File: src/rtl/cond_branch_unit_if.sv
// Bus between the ID stage / flag register and the conditional-branch resolver.
// The pipeline side is the master; the resolver is the slave.
interface cond_branch_unit_if;
    logic        BR_REQ_ID;
    logic [3:0]  COND_ID;
    logic [31:0] TARGET_ID;
    logic        CC_WE_EX;
    logic        Z_CC;
    logic        N_CC;
    logic        C_CC;
    logic        V_CC;
    logic        STALL_ID;
    logic        BR_TAKEN;
    logic [31:0] BR_TARGET;
    logic        FLUSH_IF;
    logic [15:0] TAKEN_CNT;

    modport master (
        output BR_REQ_ID, COND_ID, TARGET_ID, CC_WE_EX, Z_CC, N_CC, C_CC, V_CC,
        input  STALL_ID, BR_TAKEN, BR_TARGET, FLUSH_IF, TAKEN_CNT
    );

    modport slave (
        input  BR_REQ_ID, COND_ID, TARGET_ID, CC_WE_EX, Z_CC, N_CC, C_CC, V_CC,
        output STALL_ID, BR_TAKEN, BR_TARGET, FLUSH_IF, TAKEN_CNT
    );
endinterface

File: src/rtl/cond_branch_unit.sv
// Conditional-branch resolver: evaluates the branch condition against the flags,
// stalls ID while a flag-setting instruction in EX is still in flight.
module cond_branch_unit (
    input  logic              clk,
    input  logic              reset,
    cond_branch_unit_if.slave bus
);
    localparam logic [1:0] ST_IDLE    = 2'd0;
    localparam logic [1:0] ST_WAIT_CC = 2'd1;
    localparam logic [1:0] ST_FLUSH   = 2'd2;

    logic [1:0]  r_state;
    logic [1:0]  w_state_next;
    logic [3:0]  r_cond;
    logic [31:0] r_target;
    logic        r_br_taken;
    logic [31:0] r_br_target;
    logic [15:0] r_taken_cnt;

    logic        w_hazard;
    logic        w_eval;
    logic        w_result;
    logic [3:0]  w_cond;
    logic [31:0] w_target;

    // AL/NV never look at the flags, so a pending flag write is not a hazard for them.
    assign w_hazard = (r_state == ST_IDLE) & bus.BR_REQ_ID & bus.CC_WE_EX
                    & (bus.COND_ID[3:1] != 3'b111);

    assign w_eval = ((r_state == ST_IDLE) & bus.BR_REQ_ID & ~w_hazard)
                  | ((r_state == ST_WAIT_CC) & ~bus.CC_WE_EX);

    assign w_cond   = (r_state == ST_WAIT_CC) ? r_cond   : bus.COND_ID;
    assign w_target = (r_state == ST_WAIT_CC) ? r_target : bus.TARGET_ID;

    always_comb begin
        w_result = 1'b0;
        case (w_cond)
            4'h0: w_result = bus.Z_CC;
            4'h1: w_result = ~bus.Z_CC;
            4'h2: w_result = bus.C_CC;
            4'h3: w_result = ~bus.C_CC;
            4'h4: w_result = bus.N_CC;
            4'h5: w_result = ~bus.N_CC;
            4'h6: w_result = bus.V_CC;
            4'h7: w_result = ~bus.V_CC;
            4'h8: w_result = bus.C_CC & ~bus.Z_CC;
            4'h9: w_result = ~bus.C_CC | bus.Z_CC;
            4'hA: w_result = (bus.N_CC == bus.V_CC);
            4'hB: w_result = (bus.N_CC != bus.V_CC);
            4'hC: w_result = ~bus.Z_CC & (bus.N_CC == bus.V_CC);
            4'hD: w_result = bus.Z_CC | (bus.N_CC != bus.V_CC);
            4'hE: w_result = 1'b1;
            default: w_result = 1'b0;
        endcase
    end

    always_comb begin
        w_state_next = ST_IDLE;
        if (w_hazard)
            w_state_next = ST_WAIT_CC;
        else if ((r_state == ST_WAIT_CC) & bus.CC_WE_EX)
            w_state_next = ST_WAIT_CC;
        else if (w_eval & w_result)
            w_state_next = ST_FLUSH;
    end

    always_ff @(posedge clk or negedge reset) begin
        if (!reset) begin
            r_state     <= ST_IDLE;
            r_cond      <= 4'h0;
            r_target    <= 32'h0;
            r_br_taken  <= 1'b0;
            r_br_target <= 32'h0;
            r_taken_cnt <= 16'h0;
        end else begin
            r_state    <= w_state_next;
            r_br_taken <= w_eval & w_result;
            if (w_hazard) begin
                r_cond   <= bus.COND_ID;
                r_target <= bus.TARGET_ID;
            end
            if (w_eval)
                r_br_target <= w_target;
            if (w_eval & w_result)
                r_taken_cnt <= r_taken_cnt + 16'd1;
        end
    end

    // Stall is gated by reset so it reads 0 while the unit is held in reset.
    assign bus.STALL_ID  = reset & (w_hazard | (r_state == ST_WAIT_CC));
    assign bus.BR_TAKEN  = r_br_taken;
    assign bus.FLUSH_IF  = r_br_taken;
    assign bus.BR_TARGET = r_br_target;
    assign bus.TAKEN_CNT = r_taken_cnt;
endmodule

File: src/flat_wrapper.sv
// flat-port wrapper written by rule: the top's interface ports become plain ports
module cond_branch_unit_flat 
  (clk, reset, bus_BR_REQ_ID, bus_COND_ID, bus_TARGET_ID, bus_CC_WE_EX, bus_Z_CC, bus_N_CC, bus_C_CC, bus_V_CC, bus_STALL_ID, bus_BR_TAKEN, bus_BR_TARGET, bus_FLUSH_IF, bus_TAKEN_CNT);
  cond_branch_unit_if bus_i ();
  input  logic clk;
  input  logic reset;
  input wire logic [$bits(bus_i.BR_REQ_ID)-1:0] bus_BR_REQ_ID;
  input wire logic [$bits(bus_i.COND_ID)-1:0] bus_COND_ID;
  input wire logic [$bits(bus_i.TARGET_ID)-1:0] bus_TARGET_ID;
  input wire logic [$bits(bus_i.CC_WE_EX)-1:0] bus_CC_WE_EX;
  input wire logic [$bits(bus_i.Z_CC)-1:0] bus_Z_CC;
  input wire logic [$bits(bus_i.N_CC)-1:0] bus_N_CC;
  input wire logic [$bits(bus_i.C_CC)-1:0] bus_C_CC;
  input wire logic [$bits(bus_i.V_CC)-1:0] bus_V_CC;
  output wire logic [$bits(bus_i.STALL_ID)-1:0] bus_STALL_ID;
  output wire logic [$bits(bus_i.BR_TAKEN)-1:0] bus_BR_TAKEN;
  output wire logic [$bits(bus_i.BR_TARGET)-1:0] bus_BR_TARGET;
  output wire logic [$bits(bus_i.FLUSH_IF)-1:0] bus_FLUSH_IF;
  output wire logic [$bits(bus_i.TAKEN_CNT)-1:0] bus_TAKEN_CNT;
  assign bus_i.BR_REQ_ID = bus_BR_REQ_ID;
  assign bus_i.COND_ID = bus_COND_ID;
  assign bus_i.TARGET_ID = bus_TARGET_ID;
  assign bus_i.CC_WE_EX = bus_CC_WE_EX;
  assign bus_i.Z_CC = bus_Z_CC;
  assign bus_i.N_CC = bus_N_CC;
  assign bus_i.C_CC = bus_C_CC;
  assign bus_i.V_CC = bus_V_CC;
  assign bus_STALL_ID = bus_i.STALL_ID;
  assign bus_BR_TAKEN = bus_i.BR_TAKEN;
  assign bus_BR_TARGET = bus_i.BR_TARGET;
  assign bus_FLUSH_IF = bus_i.FLUSH_IF;
  assign bus_TAKEN_CNT = bus_i.TAKEN_CNT;
  cond_branch_unit u_core (.clk(clk), .reset(reset), .bus(bus_i));
endmodule
File: config.mk
export PLATFORM = asap7
export DESIGN_NAME = cond_branch_unit_flat
export DESIGN_NICKNAME = d
export VERILOG_FILES = /design/src/rtl/cond_branch_unit_if.sv /design/src/rtl/cond_branch_unit.sv /design/src/flat_wrapper.sv
export SDC_FILE = /design/constraint.sdc
export NUM_CORES = 1
export LEC_CHECK = 0
export CAP_MARGIN = 20
export CORE_UTILIZATION = 45
export CORNER = TC
export DETAILED_ROUTE_END_ITERATION = 6
export DONT_BUFFER_PORTS = 1
export SLEW_MARGIN = 20
export SYNTH_ARGS = -nofsm -noshare
export SYNTH_HDL_FRONTEND = slang
export SYNTH_SLANG_ARGS = --single-unit
File: constraint.sdc
# times in ps, capacitances in fF
create_clock -name clk -period 445 [get_ports clk]
set_input_delay 44.5 -clock clk [delete_from_list [all_inputs] [get_ports clk]]
set_output_delay 44.5 -clock clk [all_outputs]
set_load 0.5 [all_outputs]
==> results.cfg, run 1 <==
[placement]
placed_area_sq_um = 69.1
placedCellCount = 582
place.gp.congestion = 0.538
io_buffers = 0
hpwl_um = 785

[sta]
setup_viol_count_final = 0
finalCritPeriodShare_pct = 89.1
max-slew-margin-rel_pct = 56.2
rsz0062_at_grt = no
slew_violations = 0
whs_ps = -0.0319
fin_crit_ps = 396
skew_ps = 4.62
tightest_slew_ps = 140
tns_ps = 0
hold_viol_final = 1
fmax_ghz = 2.52

[setup_path]
timing.rr.end = u_core.bus.TAKEN_CNT[15]
rrSetupSlack_ps = 49
critPathLaunch = u_core.r_state[0]
cp-end-kind = register
critical_path_class = register to register
worstPathArrival_ps = 444
start_kind = register
r2r_cells = 8
rr_startpoint = u_core.r_state[0]
path_max_fanout = 16
cp.required_ps = 492

[logic_synthesis]
synth_top_area_share_pct = 50.4
synth_top_area_cell = DFFASRHQNx1
yosysMostFrequentCell = DFFASRHQNx1
yosysWarningCount = 1
ys_types = 33
avgSynthCellArea_sq_um = 0.150
async_reset_ff_share_pct = 100
yosysSeqAreaShare_pct = 50.4
synth_commonest_cells = DFFASRHQNx1, INVx1, AO21x1
ys_top_cells_by_area = DFFASRHQNx1, OA211x2, AOI21x1
syn_inst = 431
synth_top_flop_cell = DFFASRHQNx1
ys_ff_latch = 86
synth_area_sq_um = 64.7

[global_routing]
grt_pass1_wl_um = 1990
grt_pass1_vias = 4186
grt.total_usage_pct = 7.95
grt_max_degree = 87
gr-total-overflow = 0

[clock_network]
cts_tree = done
path_clk_slew_ps = 28
clock_latency_ps = 65
cts_setup_buffers = 0
htree_levels = 3
cts_root_buffer = BUFx4
cts_buffers = 9
clkSinkCount = 86
clk_path_buf_depth = 2

[routing]
routed_wl_um = 1260
wl_per_cell_um = 1.87
post-route-drc-count = 0
m2_length_um = 462
via_per_inst = 6.63
final_antenna_net_count = 0
first_iter_violations = 143
wl_m3_um = 596
wl_m4_um = 142
via_count = 4453
dr.pass1.iters = 2

[finish]
fillers = 761
fin_util_pct = 54.0
final_cells = 672
drive_above_1_share_pct = 27.9
final_cell_area_sq_um = 76.5
antenna_cells = 0
area_growth_pct = 18.3
nets = 623

[outcome]
violations = hold timing
status = finished, violations left

[floorplanning]
die_h_um = 14.0
std_cell_rows = 44
core_sq_um = 142
fp.dieW_um = 14.0
start_util_pct = 45.6
dieArea_sq_um = 196
ios = 95

[flow_run]
drv_cap = 0

[power_and_ir_drop]
leakage_uw = 0.0485
finalPower_uw = 677
peakVddDrop_uv = 2170
p_per_area_nw_per_um2 = 8840

[hold_path]
hold_class = primary input to asynchronous set/reset pin
==> cell type report <==
type | count | area (sq um) | area share [%]
multi-input cells | 259 | 26.9 | 35.2
clock buffers | 13 | 1.71 | 2.23
tie cells | 86 | 3.76 | 4.91
flip-flops and latches | 86 | 32.6 | 42.6
well taps | 88 | 2.57 | 3.35
inverters | 58 | 2.60 | 3.39
clock inverters | 3 | 0.262 | 0.343
repair buffers | 79 | 6.11 | 7.98
==> state kept, by name, summed over array words and instances, names as in the netlist <==
name	count
u_core.bus.BR_TARGET	32
u_core.r_target	32
u_core.bus.TAKEN_CNT	16
u_core.r_cond	4
u_core.bus.BR_TAKEN	1
u_core.r_state	1
==> how the worst max path moves through the flow <==
stage | end | slack (ps) | cells after the start
2_1_floorplan | u_core.bus.TAKEN_CNT[13] | 83 | 10
6_report | u_core.bus.TAKEN_CNT[15] | 49 | 8
3_3_place_gp | u_core.bus.TAKEN_CNT[15] | 53 | 8
5_1_grt | u_core.bus.TAKEN_CNT[10] | 37 | 8
3_5_place_dp | u_core.bus.TAKEN_CNT[15] | 51 | 8
4_1_cts | u_core.bus.TAKEN_CNT[15] | 50 | 8
==> metrics by stage <==
stage	worst slack, ps	hold slack (ps)
6_report	48.6	-0.0319
5_1_grt	37.2	2.55
4_1_cts	49.8	4.29
3_5_place_dp	50.7	24.9
3_3_place_gp	53.4	24.8
2_1_floorplan	83.5	23.3
==> worst max-delay path, stage by stage (launching register included) <==
cell and delay (ps):
DFFASRHQNx1 65, BUFx3 35, OR3x1 41, AND3x1 21
OA22x2 28, OR3x1 29, AO32x1 76, OR5x1 65
XNOR2x1 15
==> kinds of logic (layout without fill, tap and decap cells) <==
family | count (synthesis) | count (layout) | share of synthesized area, %
AOI/OAI and AO/OA | 127 | 127 | 21.1
xor gates and xnor gates | 16 | 16 | 4.21
buffers and inverters | 85 | 153 | 7.91
DFF | 86 | 86 | 50.4
other | 1 | 86 | 0.0676
and+or+nand+nor | 116 | 116 | 16.3
==> routing by layer <==
layer / track usage [%] / part of all wire [%] / vias up
M1: - / - / 1615
M2: 17.1 / 37 / 2490
M3: 15.6 / 47 / 288
M4: 3.57 / 11 / 60
M5: 2.84 / 4.2 / 0
M6: 0 / 0 / 0
M7: 0 / 0 / -
==> cell usage in the layout (no fill, tap or decap), drive strengths merged, types with 5 or more instances in the layout <==
| master | Yosys | layout |
|---|---|---|
| INV | 58 | 61 |
| OAI21 | 10 | 10 |
| AND2 | 9 | 9 |
| OR3 | 15 | 15 |
| AOI21 | 31 | 31 |
| TIEHI | 1 | 86 |
| OA211 | 33 | 33 |
| BUF | 27 | 92 |
| NAND2 | 36 | 36 |
| AO21 | 37 | 37 |
| OR4 | 7 | 7 |
| DFFASRHQN | 86 | 86 |
| OA21 | 12 | 12 |
| NOR2 | 36 | 36 |
| XNOR2 | 15 | 15 |
| AND3 | 5 | 5 |
==> what timing repair did <==
action	CTS	global route
setup endpoints to repair	0	0
endpoints found under the hold margin	154	0
hold buffers	74	0
==> power by group <==
group / switching [uW] / internal [uW] / total [uW]
clock network: 80.5 / 75.5 / 156
registers: 45.7 / 279 / 324
logic: 97.7 / 98.8 / 197
Power figures use the tool's default switching activity.
==> inputs of run 2 (changes only) <==
--- a/config.mk
+++ b/config.mk
@@ -6,10 +6,11 @@
 export NUM_CORES = 1
 export LEC_CHECK = 0
 export CAP_MARGIN = 20
-export CORE_UTILIZATION = 45
+export CORE_UTILIZATION = 30
 export CORNER = TC
 export DETAILED_ROUTE_END_ITERATION = 6
 export DONT_BUFFER_PORTS = 1
+export PLACE_DENSITY_LB_ADDON = 0.25
 export SLEW_MARGIN = 20
 export SYNTH_ARGS = -nofsm -noshare
 export SYNTH_HDL_FRONTEND = slang
==> run 2 against run 1 <==
- clock skew decreased by 0.16 ps
- hold slack improved by 10 ps
- global-route usage decreased by 1.7 points
- combinational power about the same
- maximum frequency decreased by 4.1%
- first-iteration DRC count unchanged
- clock power decreased by 19%
- die area increased by 42%
- count of clock-buffer cells in the layout unchanged
- the flow now finishes without violations
==> results.cfg, run 2 (synthesis gave the netlist of run 1 again) <==
[placement]
io_buffers = 0
place.gp.congestion = 0.538
placed_area_sq_um = 69.6
hpwl_um = 886
placedCellCount = 603

[power_and_ir_drop]
leakage_uw = 0.0475
peakVddDrop_uv = 1530
p_per_area_nw_per_um2 = 8480

[sta]
whs_ps = 10.1
skew_ps = 4.46
hold_viol_final = 0
tightest_slew_ps = 171
rsz0062_at_grt = no
slew_violations = 0
fmax_ghz = 2.42
max-slew-margin-rel_pct = 46.6
finalCritPeriodShare_pct = 92.9
tns_ps = 0
setup_viol_count_final = 0
fin_crit_ps = 413

[setup_path]
critical_path_class = register to register
path_max_fanout = 16
worstPathArrival_ps = 459
worstPathCellList = INVx1, AND2x2, OA21x2, XNOR2x2, AOI211x1, AO32x1, OR5x1, XNOR2x1
start_kind = register
cp.required_ps = 491
cp-end-kind = register
max_stage_delay_ps = 88
crit_slowest_cell = DFFASRHQNx1

[routing]
first_iter_violations = 143
via_per_inst = 6.53
final_antenna_net_count = 0
via_count = 4531
routed_wl_um = 1400
dr.pass1.iters = 2
wl_per_cell_um = 2.01
post-route-drc-count = 0

[clock_network]
cts_buffers = 9
cts_tree = done
clkSinkCount = 86
cts_root_buffer = BUFx4
clock_latency_ps = 65
path_clk_slew_ps = 25
htree_levels = 3
clk_path_buf_depth = 2
hold_buffers = 74
cts_setup_buffers = 0

[global_routing]
grt_max_degree = 87
gr-total-overflow = 0
grt_pass1_vias = 4317
grt_pass1_wl_um = 2220
grt.total_usage_pct = 6.22

[finish]
final_cell_area_sq_um = 76.7
area_growth_pct = 18.5
nets = 625
final_cells = 694
layout_common_cells = DFFASRHQNx1, TIEHIx1, BUFx2
drive_above_1_share_pct = 28.2
antenna_cells = 0

[floorplanning]
dieArea_sq_um = 278
core_sq_um = 213
start_util_pct = 30.3
ios = 95
die_h_um = 16.7
std_cell_rows = 54
fp.dieW_um = 16.7

[outcome]
status = finished, final reports clean

[flow_run]
drv_cap = 0

[hold_path]
hold_class = primary input to register
[run 2: cell count changes in the layout (fill, tap and decap cells not counted)]
cell	before	now
BUFx2	73	78
BUFx3	2	5
INVx6	1	0
INVx3	2	1
BUFx6f	3	1
BUFx8	2	1
BUFx10	3	0
INVx4	0	2
[run 2: final cells by class]
class | instances | area [sq um]
fillers | 1066 | 137
flip-flops and latches | 86 | 32.6
multi-input cells | 259 | 26.9
repair buffers | 81 | 6.15
tie cells | 86 | 3.76
well taps | 108 | 3.15
inverters | 58 | 2.60
clock buffers | 13 | 1.21
clock inverters | 3 | 0.248
[run 2: final timing paths]
path                                               start                  endpoint  slack [ps]  cells after the start
worst max-delay path                   u_core.r_state[0]  u_core.bus.TAKEN_CNT[15]          32                      8
worst min-delay path                        bus_CC_WE_EX         u_core.r_state[0]          10                      3
worst max register to register         u_core.r_state[0]  u_core.bus.TAKEN_CNT[15]          32                      8
worst min register to register  u_core.bus.BR_TARGET[27]  u_core.bus.BR_TARGET[27]          56                      1
max in group asynchronous                          reset  u_core.bus.TAKEN_CNT[15]         368                      3
min in group asynchronous                          reset   u_core.bus.BR_TARGET[3]          12                      3
[run 2: where the power goes]
| part | internal [uW] | switching, uW |
|---|---|---|
| Clock | 48.3 | 78.0 |
| Combinational | 99.0 | 99.9 |
| Sequential | 279 | 46.5 |
[run 2: layer usage]
layer	wire length [um]	GRT usage, %	vias to the layer above	share of wire (%)
M3	667	11.9	246	48
M1	-	-	1621	-
M7	0	0	-	0
M6	0	0	0	0
M5	57	2.13	0	4.1
M4	119	2.35	63	8.5
M2	551	14.2	2601	39
[run 2: through the flow]
step,power (uW),setup slack (ps),util (%)
3_3_place_gp,490,39.3,32.6
3_5_place_dp,494,34.1,32.6
4_1_cts,656,32.0,35.9
5_1_grt,678,14.8,35.9
6_report,650,31.7,35.9
2_1_floorplan,480,83.5,-
[run 2: critical path, delay by kind of cell, from the launching register on]
family	cells	cell delay (ps)
and+or+nand+nor	2	86
buffers and inverters	1	40
AOI/OAI and AO/OA	3	119
xor gates and xnor gates	2	58
DFF	1	88
==> inputs of run 3 (changes only) <==
==> constraint.sdc (replaced) <==
# times in ps, capacitances in fF
create_clock -name clk -period 445 [get_ports clk]
set_input_delay 44.5 -clock clk [delete_from_list [all_inputs] [get_ports clk]]
set_output_delay 44.5 -clock clk [all_outputs]
set_load 10 [all_outputs]
==> run 3 against run 2 <==
- the flow now finishes with violations (hold timing)
- sequential cell count is the same
- sequential power hardly changed
- critical path depth unchanged
- count of clock-buffer cells in the layout stayed put
- final cell count rose by 0.43%
- global-route usage up 0.063 points
- final area is 0.46% higher
- combinational power up 62%
- die area unchanged
- clock skew increased by 0.39 ps
- maximum frequency fell by 2.7%
- setup slack lost 11 ps
- critical endpoint unchanged
- highest routed layer unchanged
==> results.cfg, run 3 (synthesis gave the netlist of run 1 again) <==
[outcome]
status = finished, violations left
violations = hold timing

[routing]
first_iter_violations = 140
wl_m4_um = 124
wl_per_cell_um = 2.00
via_per_inst = 6.35
dr.pass1.iters = 4
final_antenna_net_count = 0
m2_length_um = 530
via_count = 4426
post-route-drc-count = 0
routed_wl_um = 1400
wl_m3_um = 681

[sta]
tns_ps = 0
finalCritPeriodShare_pct = 95.4
whs_ps = -6.74
tightest_slew_ps = 179
hold_viol_final = 3
max-slew-margin-rel_pct = 44.0
rsz0062_at_grt = no
setup_viol_count_final = 0
skew_ps = 4.85
fin_crit_ps = 425
fmax_ghz = 2.36
slew_violations = 0

[setup_path]
path_max_fanout = 16
cp.required_ps = 491
crit_slowest_cell = DFFASRHQNx1
cp-end-kind = register
worst-path-stages = 8
cp_top_family = compound AO/OA/AOI/OAI gates
critical_path_class = register to register
cp_num_buf_inv = 1
max_stage_delay_ps = 92
start_kind = register
r2r_cells = 8
worstPathCellList = INVx1, AND3x1, OA21x2, OA22x2, OR3x1, AO32x1, OR5x1, XNOR2x1
worstPathArrival_ps = 471

[clock_network]
htree_levels = 3
path_clk_slew_ps = 26
cts_buffers = 9
clock_latency_ps = 65
clkSinkCount = 86
hold_buffers = 75
clk_path_buf_depth = 2
cts_tree = done
cts_root_buffer = BUFx4
cts_setup_buffers = 0

[hold_path]
hold_class = primary input to asynchronous set/reset pin

[finish]
final_cell_area_sq_um = 77.0
layout_common_cells = DFFASRHQNx1, TIEHIx1, BUFx2
final_cells = 697
nets = 628
area_growth_pct = 19.0
fillers = 1039
antenna_cells = 0
drive_above_1_share_pct = 28.5

[placement]
placedCellCount = 606
placed_area_sq_um = 69.9
place.gp.congestion = 0.523
io_buffers = 0
hpwl_um = 923

[global_routing]
grt_pass1_wl_um = 2250
grt_max_degree = 87
grt_pass1_vias = 4414
gr-total-overflow = 0
grt.total_usage_pct = 6.28

[floorplanning]
fp.dieW_um = 16.7
dieArea_sq_um = 278
die_h_um = 16.7
ios = 95
start_util_pct = 30.3
core_sq_um = 213
std_cell_rows = 54

[power_and_ir_drop]
leakage_uw = 0.0481
peakVddDrop_uv = 1760
p_per_area_nw_per_um2 = 10100

[flow_run]
drv_cap = 0
-- run 3: changes by cell type in the layout (fill, tap and decap cells not counted) --
| cell | previous run | this run |
|---|---|---|
| BUFx3 | 5 | 8 |
| BUFx2 | 78 | 77 |
| BUFx8 | 1 | 2 |
| INVx3 | 1 | 2 |
| INVx4 | 2 | 1 |
-- run 3: worst paths after layout --
check / slack, ps / endpoint / from
worst max-delay path: 20 / u_core.bus.TAKEN_CNT[15] / u_core.r_state[0]
worst min-delay path: -7 / u_core.bus.BR_TARGET[3] / reset
worst max register to register: 20 / u_core.bus.TAKEN_CNT[15] / u_core.r_state[0]
worst min register to register: 56 / u_core.bus.BR_TARGET[3] / u_core.bus.BR_TARGET[3]
max in group asynchronous: 385 / u_core.r_state[0] / reset
min in group clk: 11 / u_core.r_target[23] / bus_TARGET_ID[23]
-- run 3: report_power, final --
part / leakage (uW) / switching [uW] / internal, uW
sequential: 0.0151 / 46.5 / 279
combinational: 0.0312 / 223 / 100
clock: 0.00177 / 77.6 / 53.4
total: 0.0481 / 347 / 432
-- run 3: per-stage QoR --
step           setup slack (ps)  power (uW)  utilization, %
2_1_floorplan              81.8         604               -
3_3_place_gp               28.0         616            32.8
3_5_place_dp               23.0         619            32.8
4_1_cts                    20.8         786            36.1
5_1_grt                    3.47         810            36.1
6_report                   20.4         780            36.1
-- run 3: routing by layer --
layer  GRT usage [%]  share of wire [%]
M6                 0                  0
M4              2.08                8.9
M7                 0                  0
M3              12.3                 49
M5              2.47                4.2
M2              14.0                 38
-- run 3: area by class of cell --
| class | count | area [sq um] | share of cell area [%] |
|---|---|---|---|
| Clock buffer | 13 | 1.31 | 1.70 |
| Clock inverter | 3 | 0.233 | 0.303 |
| Inverter | 58 | 2.60 | 3.37 |
| Multi-Input combinational cell | 259 | 26.9 | 35.0 |
| Sequential cell | 86 | 32.6 | 42.3 |
| Tap cell | 108 | 3.15 | 4.09 |
| Tie cell | 86 | 3.76 | 4.88 |
| Timing Repair Buffer | 84 | 6.42 | 8.33 |
-- run 3: worst reg2reg max path: stages (launching register included) --
cell	delay, ps
DFFASRHQNx1	92
INVx1	41
AND3x1	31
OA21x2	26
OA22x2	29
OR3x1	29
AO32x1	78
OR5x1	66
XNOR2x1	15
